**config.mk**
```make
export PLATFORM = ihp-sg13g2
export DESIGN_NAME = mul_stage_for_607
export DESIGN_NICKNAME = d
export VERILOG_FILES = /design/src/rtl/mul_stage_for_607.sv
export SDC_FILE = /design/constraint.sdc
export NUM_CORES = 1
export LEC_CHECK = 0
export BUFFER_PORTS_ARGS = -buffer_cell sg13g2_buf_2
export CAP_MARGIN = 20
export CORE_ASPECT_RATIO = 1.4
export CORE_UTILIZATION = 30
export CTS_CLUSTER_DIAMETER = 50
export DETAILED_ROUTE_END_ITERATION = 6
export SYNTH_ARGS = -nofsm -noshare
export SYNTH_HDL_FRONTEND = slang
export SYNTH_SLANG_ARGS = --single-unit
```
**constraint.sdc**
```tcl
create_clock -name clk -period 4.75 [get_ports clk]
set_clock_uncertainty 0.1 [all_clocks]
set_input_delay 0.7125 -clock clk [delete_from_list [all_inputs] [get_ports clk]]
set_output_delay 0.7125 -clock clk [all_outputs]
set_load 0.02 [all_outputs]
```
**src/rtl/mul_stage_for_607.sv**
```systemverilog
`default_nettype none
// ============================================================================
// Module   : mul_stage_for_607
// Brief    : Iterative LSB-first shift-add multiplier with valid/ready
//            handshake and operand range flag, feeding the mod-607 reducer.
// Revision : 1.0 - initial release
// ============================================================================
module mul_stage_for_607 #(
   parameter int WIDTH      = 10,
   parameter int PROD_WIDTH = 19,
   parameter int Q          = 607
) (
   input  logic                  clk,
   input  logic                  rst,
   input  logic                  in_valid,
   output logic                  in_ready,
   input  logic [WIDTH-1:0]      in_a,
   input  logic [WIDTH-1:0]      in_b,
   output logic                  out_valid,
   input  logic                  out_ready,
   output logic [PROD_WIDTH-1:0] out_prod,
   output logic                  range_err,
   output logic                  busy
);

   localparam int CNT_W = (WIDTH > 1) ? $clog2(WIDTH) : 1;
   localparam logic [WIDTH:0] c_q    = (WIDTH+1)'(Q);
   localparam logic [CNT_W-1:0] c_last = CNT_W'(WIDTH - 1);

   typedef enum logic [1:0] {
      S_IDLE = 2'd0,
      S_BUSY = 2'd1,
      S_DONE = 2'd2
   } state_t;

   state_t                  state_q,  state_d;
   logic [2*WIDTH-1:0]      acc_q,    acc_d;
   logic [2*WIDTH-1:0]      mcand_q,  mcand_d;
   logic [WIDTH-1:0]        mplier_q, mplier_d;
   logic [CNT_W-1:0]        cnt_q,    cnt_d;
   logic [PROD_WIDTH-1:0]   prod_q,   prod_d;
   logic                    err_q,    err_d;

   logic [2*WIDTH-1:0]      w_sum;
   logic                    w_a_oor;
   logic                    w_b_oor;

   assign w_sum   = acc_q + (mplier_q[0] ? mcand_q : '0);
   assign w_a_oor = ({1'b0, in_a} >= c_q);
   assign w_b_oor = ({1'b0, in_b} >= c_q);

   always_ff @(posedge clk) begin
      if (rst) begin
         state_q  <= S_IDLE;
         acc_q    <= '0;
         mcand_q  <= '0;
         mplier_q <= '0;
         cnt_q    <= '0;
         prod_q   <= '0;
         err_q    <= 1'b0;
      end else begin
         state_q  <= state_d;
         acc_q    <= acc_d;
         mcand_q  <= mcand_d;
         mplier_q <= mplier_d;
         cnt_q    <= cnt_d;
         prod_q   <= prod_d;
         err_q    <= err_d;
      end
   end

   always_comb begin
      state_d  = state_q;
      acc_d    = acc_q;
      mcand_d  = mcand_q;
      mplier_d = mplier_q;
      cnt_d    = cnt_q;
      prod_d   = prod_q;
      err_d    = err_q;
      case (state_q)
         S_IDLE: begin
            if (in_valid) begin
               mcand_d  = {{WIDTH{1'b0}}, in_a};
               mplier_d = in_b;
               acc_d    = '0;
               cnt_d    = '0;
               err_d    = w_a_oor || w_b_oor;
               state_d  = S_BUSY;
            end
         end
         S_BUSY: begin
            acc_d    = w_sum;
            mcand_d  = mcand_q << 1;
            mplier_d = mplier_q >> 1;
            cnt_d    = cnt_q + CNT_W'(1);
            // Product register only updates on the last iteration so out_prod
            // stays put outside DONE instead of tracking the partial sums.
            if (cnt_q == c_last) begin
               prod_d  = w_sum[PROD_WIDTH-1:0];
               state_d = S_DONE;
            end
         end
         S_DONE: begin
            if (out_ready) begin
               state_d = S_IDLE;
            end
         end
         default: begin
            state_d = S_IDLE;
         end
      endcase
   end

   assign in_ready  = (state_q == S_IDLE);
   assign out_valid = (state_q == S_DONE);
   assign busy      = (state_q == S_BUSY);
   assign out_prod  = prod_q;
   assign range_err = err_q;

endmodule
`default_nettype wire

```
==> results.json, run 1 <==
{
  "switching_share": 0.191,
  "ys_seq_elements": 74,
  "syn_area_sq_um": 9300,
  "yosys-top-cells-area": "dfrbpq_1 (39%), a21oi_1 (7.6%), nand2_1 (7.5%)",
  "die_area_sq_um": 44700,
  "dp_slack_ns": 2.43,
  "crit_path_max_fanout": 8,
  "yosysMostFrequentCell": "nand2_1",
  "yosysSeqAreaShare": 0.390,
  "status": "complete, but fails checks",
  "power.clock.fraction": 0.407,
  "finalHoldViolCount": 0,
  "cp_slowest_cell": "nand4_1",
  "yosys_warnings": 1,
  "synth-main-ff-cell": "dfrbpq_1",
  "place_congestion": 0.501,
  "antenna_found_initial": 0,
  "cts_sinks": 74,
  "hold_buffers": 0,
  "max_freq_ghz": 0.422,
  "ant_nets": 0,
  "wl_metal2_mm": 9.78,
  "layout-drive-gt1-share": 0.0931,
  "comb_power_share": 0.088,
  "cp-start-kind": "flip-flop",
  "vias": 4717,
  "root_buffer": "buf_8",
  "power_switching_uw": 339,
  "critPathMaxStageDelay_ns": 0.31,
  "wl_per_cell_um": 22.5,
  "first_pass_iters": 5,
  "seqPwrFrac": 0.506,
  "netlist_instances": 666,
  "fp.dieW_um": 184,
  "maxSlewViolCount": 0,
  "maxCapViolations": 0,
  "syn_area_per_cell_sq_um": 14.0,
  "cts_buffers": 17,
  "crit_chain": "buf_1 -> buf_1 -> o21ai_1 -> nand3_1 -> o21ai_1 -> nand4_1 -> nand4_1 -> a221oi_1 -> o21ai_1 -> a22oi_1 -> xnor2_1 -> mux2_1 -> a21oi_2",
  "initialDrtViolationCount": 223,
  "fin_cells": 795,
  "synth_top_area_share": 0.390,
  "cts_tree": "built",
  "crit_type": "flip-flop to flip-flop",
  "crit_path_end_kind": "flip-flop",
  "hold_path_depth": 2,
  "powerDensity_nw_per_um2": 168,
  "fin_ws_ns": 2.38,
  "leakage_nw": 1270,
  "grt_pass1_wl_mm": 28.5,
  "ctsLongestPathBuffers": 2,
  "ir_drop_mv": 10.2,
  "period_share": 0.499,
  "worst_ep_required_time_ns": 4.83,
  "rows": 54,
  "violations": "max-fanout violations",
  "wl_metal3_mm": 7.46,
  "hold_path_class": "flip-flop to flip-flop",
  "fin_nets": 815,
  "drt-total-wl_mm": 17.9,
  "yosys-top-cells-count": "nand2_1 (96), nor2_1 (89), a21oi_1 (78), dfrbpq_1 (74), o21ai_1 (40)",
  "htreeDepth": 4,
  "drv_fanout": 1,
  "grt-ovfl-total": 0,
  "worst_pin_slew_ns": 0.518,
  "diodes": 0,
  "drc": 0,
  "placed_area_sq_um": 9800,
  "final_cell_area_sq_um": 10600,
  "setup_violations": 0,
  "ios": 47,
  "initial_core_util": 0.307,
  "slew_headroom": 0.793,
  "cts_setup_buffers": 0,
  "r2r_cells": 13,
  "cts_resized": 0,
  "area_delta_synth_final_pct": 13.8,
  "grt.total_usage": 0.0552,
  "grt_pass1_vias": 4634,
  "route.metal4.wl_um": 654,
  "clk_latency_ns": 0.30,
  "grt_start_max_net_pins": 17,
  "utilization": 0.350,
  "crit_top_cell": "o21ai_1",
  "layout_min_cycle_time_ns": 2.37,
  "dp_cells": 772,
  "port_buffers": 46,
  "fin_setup_tns_ns": 0,
  "rsz0062_at_grt": "false",
  "synth.distinct_cells": 39,
  "dp_hpwl_mm": 13.8,
  "worstPathArrival_ns": 2.45,
  "intPower_mw": 1.44,
  "yosys.area.top_type": "dfrbpq_1",
  "path_clk_slew_ns": 0.03,
  "core_sq_um": 30300,
  "die_height_um": 243,
  "vias_per_cell": 5.93,
  "nWellTaps": 0
}
[registers in the layout, indices dropped and copies added, names as in the netlist]
signal	flops
acc_q	19
mcand_q	19
out_prod	19
mplier_q	10
cnt_q	4
state_q	2
range_err	1
[stage by stage]
stage / power [mW] / hold WS, ns
final: 1.78 / 0.193
after global routing: 1.84 / 0.209
after CTS: 1.80 / 0.197
after detailed placement: 1.06 / 0.187
after global placement: 1.06 / 0.185
after floorplan: 1.02 / 0.184
[metal layers]
metal / track usage / vias up / share of wire
Metal1: - / 2505 / -
Metal2: 0.145 / 2088 / 0.55
Metal3: 0.0821 / 124 / 0.42
Metal4: 0.000703 / 0 / 0.037
Metal5: 0 / - / 0
[critical path, delay by kind of cell (launching register included)]
family,cells,cell delay [ns]
DFF,1,0.23
buffers and inverters,2,0.31
AOI/OAI and AO/OA,6,0.62
muxes,1,0.21
xor gates and xnor gates,1,0.16
and+or+nand+nor,3,0.62
[path summary, 6_finish.rpt]
path / startpoint / to / slack, ns
setup / recovery: mplier_q[0] / acc_q[17] / 2.38
hold / removal: out_prod[5] / out_prod[5] / 0.19
setup reg to reg: mplier_q[0] / acc_q[17] / 2.38
hold reg to reg: out_prod[5] / out_prod[5] / 0.19
[kinds of logic (layout without fill, tap and decap cells)]
kind of cell	Yosys count	count (layout)	synth area share
other cells	1	74	0.000780
compound gates	172	172	0.184
xor+xnor	30	30	0.0468
buf+inv	86	142	0.102
flops	74	74	0.390
mux	4	4	0.00800
simple gates	299	299	0.269
[power groups by stage]
| stage | logic [mW] | registers, mW | clock network [mW] |
|---|---|---|---|
| 3_5_place_dp | 0.157 | 0.908 | 0 |
| 4_1_cts | 0.157 | 0.900 | 0.739 |
| 3_3_place_gp | 0.155 | 0.907 | 0 |
| 5_1_grt | 0.177 | 0.903 | 0.765 |
| 2_1_floorplan | 0.117 | 0.902 | 0 |
| 6_report | 0.156 | 0.900 | 0.723 |
[final cells by class]
class,count,area [sq um]
clock inverter,6,32.7
clock buffer,17,749
tie,74,537
fill,2008,19700
timing repair buffer,101,816
multi-input combinational,505,4720
sequential,74,3630
inverter,18,99.8
[layout by cell type (no fill, tap or decap), drive strengths merged, types with 5 or more instances in the layout]
| master | instances |
|---|---|
| dfrbpq | 74 |
| a221oi | 5 |
| nand4 | 14 |
| inv | 24 |
| a21oi | 81 |
| buf | 118 |
| o21ai | 40 |
| nand2 | 97 |
| xnor2 | 18 |
| nor3 | 24 |
| nor2b | 10 |
| xor2 | 12 |
| nand2b | 5 |
| nand3 | 25 |
| tiehi | 74 |
| and2 | 9 |
| or2 | 7 |
| a21o | 13 |
| a22oi | 33 |
| nor2 | 90 |
Note: power is estimated with default switching activity, not from simulation.
==> inputs of run 2 (changes only) <==
==> constraint.sdc (replaced) <==
create_clock -name clk -period 2.4 [get_ports clk]
set_clock_uncertainty 0.1 [all_clocks]
set_input_delay 0.36 -clock clk [delete_from_list [all_inputs] [get_ports clk]]
set_output_delay 0.36 -clock clk [all_outputs]
set_load 0.02 [all_outputs]
==> run 2 against run 1 <==
The run still ends with max-fanout violations unresolved. Routed wire length grew 0.28%. Worst hold slack got worse by 0.065 ns. Utilization rose by 0.33 points. Worst setup slack worse by 2.2 ns. Register-to-register slack lost 2.2 ns. Combinational power is 100% higher. Total power grew 98%. Critical path depth stayed put. Sequential cell count stayed put. Global-route usage about the same. Largest power group unchanged. Non-clock buffer count increased by 12. Clock power is 98% higher.
==> results.json, run 2 (synthesis gave the netlist of run 1 again) <==
{
  "fp.dieW_um": 184,
  "path_clk_slew_ns": 0.03,
  "place_congestion": 0.499,
  "worstPathArrival_ns": 2.26,
  "maxCapViolations": 0,
  "leakage_nw": 1250,
  "hold_path_class": "input pin to flip-flop",
  "initialDrtViolationCount": 191,
  "status": "complete, but fails checks",
  "final_common_cell": "nand2_1",
  "grt_pass1_vias": 4643,
  "fin_ws_ns": 0.213,
  "vias": 4755,
  "r2r_cells": 13,
  "crit_path_end_kind": "flip-flop",
  "root_buffer": "buf_8",
  "drv_fanout": 1,
  "hold_buffers": 0,
  "cts_sinks": 74,
  "fin_nets": 827,
  "layout_common_cells": "nand2_1 (96), nor2_1 (89), a21oi_1 (78)",
  "drc": 0,
  "grt_pass1_wl_mm": 28.6,
  "grt-ovfl-total": 0,
  "grt.total_usage": 0.0555,
  "cts_tree": "built",
  "initial_core_util": 0.307,
  "worst_ep_required_time_ns": 2.48,
  "rsz0062_at_grt": "false",
  "r2r_slack_ns": 0.21,
  "finalPower_mw": 3.52,
  "area_delta_synth_final_pct": 14.9,
  "rows": 54,
  "htreeDepth": 4,
  "wl_metal2_mm": 9.85,
  "dp_slack_ns": 0.140,
  "dp_hpwl_mm": 13.9,
  "maxSlewViolCount": 0,
  "layout-drive-gt1-share": 0.0967,
  "highest_layer": "Metal4",
  "die_area_sq_um": 44700,
  "slew_headroom": 0.817,
  "cts_setup_buffers": 0,
  "drt-total-wl_mm": 17.9,
  "first_pass_iters": 4,
  "nWellTaps": 0,
  "setup_violations": 0,
  "layout_min_cycle_time_ns": 2.19,
  "violations": "max-fanout violations",
  "period_share": 0.911,
  "cts_resized": 0,
  "max_freq_ghz": 0.457,
  "r2r_end": "acc_q[17]",
  "diodes": 0,
  "port_buffers": 46,
  "grt_start_max_net_pins": 17,
  "r2r-start": "mplier_q[0]",
  "ir_drop_mv": 8.72,
  "hold_end": "acc_q[17]",
  "hold_path_depth": 2,
  "wl_per_cell_um": 22.2,
  "ant_nets": 0,
  "die_height_um": 243,
  "worst_pin_slew_ns": 0.459,
  "ios": 47,
  "route.metal4.wl_um": 673,
  "fin_setup_tns_ns": 0,
  "cp-start-kind": "flip-flop",
  "powerDensity_nw_per_um2": 330,
  "cts_buffers": 17,
  "crit_type": "flip-flop to flip-flop",
  "final_cell_area_sq_um": 10700,
  "antenna_found_initial": 0,
  "holdCritStartpoint": "rst",
  "crit_path_max_fanout": 6,
  "finalHoldViolCount": 0,
  "clk_latency_ns": 0.30,
  "vias_per_cell": 5.89,
  "ctsLongestPathBuffers": 2,
  "core_sq_um": 30300,
  "placed_area_sq_um": 9880,
  "wl_metal3_mm": 7.42
}
-- run 2: cell types whose count changed in the layout (fill, tap and decap cells not counted) --
cell,before,now
buf_1,55,63
buf_2,46,49
buf_4,0,1
-- run 2: final cells by class --
cell class              instances  area [sq um]
repair buffers                113           916
clock inverters                 6          32.7
inverters                      18          99.8
tie cells                      74           537
clock buffers                  17           749
fillers                      2049         19600
flip-flops and latches         74          3630
multi-input cells             505          4720
-- run 2: worst max-delay path by stage --
stage / start / endpoint / depth (start not counted)
floorplan: mcand_q[1] / out_prod[16] / 13
global placement: mcand_q[1] / out_prod[16] / 11
detailed placement: mcand_q[1] / acc_q[17] / 11
CTS: acc_q[0] / acc_q[17] / 11
global route: mcand_q[9] / acc_q[18] / 13
finish: mplier_q[0] / acc_q[17] / 13
-- run 2: metrics by stage --
stage / cells / hold slack [ns] / utilization
3_3_place_gp: 782 / 0.187 / 0.326
5_1_grt: 807 / 0.0820 / 0.353
3_5_place_dp: 782 / 0.188 / 0.326
2_1_floorplan: 739 / 0.184 / -
4_1_cts: 805 / 0.0949 / 0.352
6_report: 807 / 0.127 / 0.353
-- run 2: power by group --
part           switching (mW)  internal [mW]
Sequential             0.0340           1.74
Combinational           0.212          0.103
Clock                   0.426           1.00
-- run 2: critical path: stages (launching register included) --
cell      delay, ns
dfrbpq_1       0.24
buf_1          0.16
o21ai_1        0.07
nand3_1        0.07
nand3_1        0.11
nand4_1        0.08
buf_4          0.11
nand4_1        0.19
a221oi_1       0.26
o21ai_1        0.14
a22oi_1        0.11
xnor2_1        0.16
mux2_1         0.20
a21oi_2        0.06
-- run 2: per-layer routing --
layer / GRT usage / up-vias
Metal1: - / 2538
Metal5: 0 / -
Metal4: 0.00251 / 0
Metal3: 0.0816 / 99
Metal2: 0.145 / 2118
==> inputs of run 3 (changes only) <==
--- a/config.mk
+++ b/config.mk
@@ -5,7 +5,7 @@
 export SDC_FILE = /design/constraint.sdc
 export NUM_CORES = 1
 export LEC_CHECK = 0
-export BUFFER_PORTS_ARGS = -buffer_cell sg13g2_buf_2
+export BUFFER_PORTS_ARGS = -buffer_cell sg13g2_buf_4
 export CAP_MARGIN = 20
 export CORE_ASPECT_RATIO = 1.4
 export CORE_UTILIZATION = 30
==> run 3 against run 2 <==
Sequential power is essentially flat. The flow still finishes with violations (max-fanout violations). Register-to-register slack barely moved. Via count about the same. Clock power about the same. Largest power group unchanged. Cell area is 2.1% higher. Sequential cell count unchanged. Combinational power is 6% higher. Sequential share of layout area decreased by 0.71 points.
==> results.json, run 3 (synthesis gave the netlist of run 1 again) <==
{
  "grt-ovfl-total": 0,
  "cts_sinks": 74,
  "wl_per_cell_um": 22.5,
  "ios": 47,
  "clk_latency_ns": 0.30,
  "diodes": 0,
  "ir_drop_mv": 6.13,
  "fin_nets": 825,
  "finalHoldViolCount": 0,
  "first_pass_iters": 4,
  "initialDrtViolationCount": 220,
  "r2r_cells": 12,
  "die_area_sq_um": 44700,
  "crit_path_max_fanout": 6,
  "grt_start_max_net_pins": 17,
  "cts_resized": 0,
  "area_delta_synth_final_pct": 17.3,
  "hold_path_class": "input pin to flip-flop",
  "worst_ep_required_time_ns": 2.48,
  "crit_type": "flip-flop to flip-flop",
  "layout_common_cells": "nand2_1 (96), nor2_1 (89), a21oi_1 (78)",
  "initial_core_util": 0.307,
  "place_congestion": 0.496,
  "final_common_cell": "nand2_1",
  "vias_per_cell": 5.90,
  "cts_buffers": 17,
  "drc": 0,
  "drt-total-wl_mm": 18.1,
  "layout_min_cycle_time_ns": 2.17,
  "dp_hpwl_mm": 14.1,
  "maxCapViolations": 0,
  "grt_pass1_vias": 4580,
  "die_height_um": 243,
  "multi_input_area_sq_um": 4720,
  "rows": 54,
  "nFillCells": 2025,
  "drv_fanout": 1,
  "vias": 4752,
  "status": "complete, but fails checks",
  "root_buffer": "buf_8",
  "ant_nets": 0,
  "fp.dieW_um": 184,
  "slew_headroom": 0.822,
  "period_share": 0.906,
  "hold_path_depth": 2,
  "leakage_nw": 1250,
  "setup_violations": 0,
  "rsz0062_at_grt": "false",
  "htreeDepth": 4,
  "max_freq_ghz": 0.460,
  "layout-drive-gt1-share": 0.0957,
  "violations": "max-fanout violations",
  "maxSlewViolCount": 0,
  "register_area_sq_um": 3630,
  "cp-start-kind": "flip-flop",
  "port_buffers": 46,
  "path_clk_slew_ns": 0.03,
  "worst_pin_slew_ns": 0.446,
  "antenna_found_initial": 0,
  "fin_setup_tns_ns": 0,
  "worstPathArrival_ns": 2.25,
  "grt_pass1_wl_mm": 29.2,
  "grt.total_usage": 0.0570,
  "ctsLongestPathBuffers": 2,
  "fin_cells": 805,
  "powerDensity_nw_per_um2": 326,
  "dp_cells": 781,
  "cts_tree": "built",
  "core_sq_um": 30300,
  "crit_path_end_kind": "flip-flop",
  "nWellTaps": 0
}
run 3: stage by stage:
stage           util  hold WS [ns]  power, mW  setup WS, ns  cell area [sq um]
2_1_floorplan      -         0.184       2.02         0.501               9830
3_3_place_gp   0.334         0.188       2.13         0.190              10100
3_5_place_dp   0.334         0.190       2.13         0.153              10100
4_1_cts        0.360         0.102       3.59         0.139              10900
5_1_grt        0.360        0.0962       3.69        0.0247              10900
6_report       0.360         0.125       3.55         0.226              10900
run 3: cell type report:
cell class	count	area share
Multi-Input combinational cell	505	0.433
Inverter	18	0.00914
Clock buffer	17	0.0687
Clock inverter	6	0.00299
Sequential cell	74	0.332
Timing Repair Buffer	111	0.105
Tie cell	74	0.0492
run 3: per-layer routing:
layer | up-vias | wire length (um) | GRT usage
Metal1 | 2528 | - | -
Metal2 | 2103 | 10000 | 0.154
Metal3 | 117 | 7370 | 0.0806
Metal4 | 4 | 714 | 0.00141
Metal5 | - | 32 | 0
run 3: where the power goes:
part	internal, mW	total (mW)	switching (mW)
logic	0.122	0.334	0.212
registers	1.74	1.78	0.0360
clock network	1.00	1.44	0.436
total	2.87	3.55	0.684
run 3: what timing repair did:
item | 4_1_cts | 5_1_grt
hold buffers | 0 | 0
setup buffers | 0 | 1
setup endpoints to repair | 0 | 5
run 3: path summary, 6_finish.rpt:
check | from | end | slack [ns]
hold / removal | rst | acc_q[14] | 0.13
setup reg to reg | mcand_q[9] | out_prod[17] | 0.23
hold reg to reg | out_prod[9] | out_prod[9] | 0.20
setup / recovery | mcand_q[9] | out_prod[17] | 0.23
run 3: worst max-delay path, cell delays in order (launching register included):
cell	delay, ns
dfrbpq_1	0.21
buf_1	0.13
a21o_1	0.14
a22oi_1	0.10
nand4_1	0.19
nand2_2	0.07
nand4_1	0.19
a221oi_1	0.27
o21ai_1	0.15
a22oi_1	0.11
xnor2_1	0.15
and4_1	0.21
nor4_2	0.04
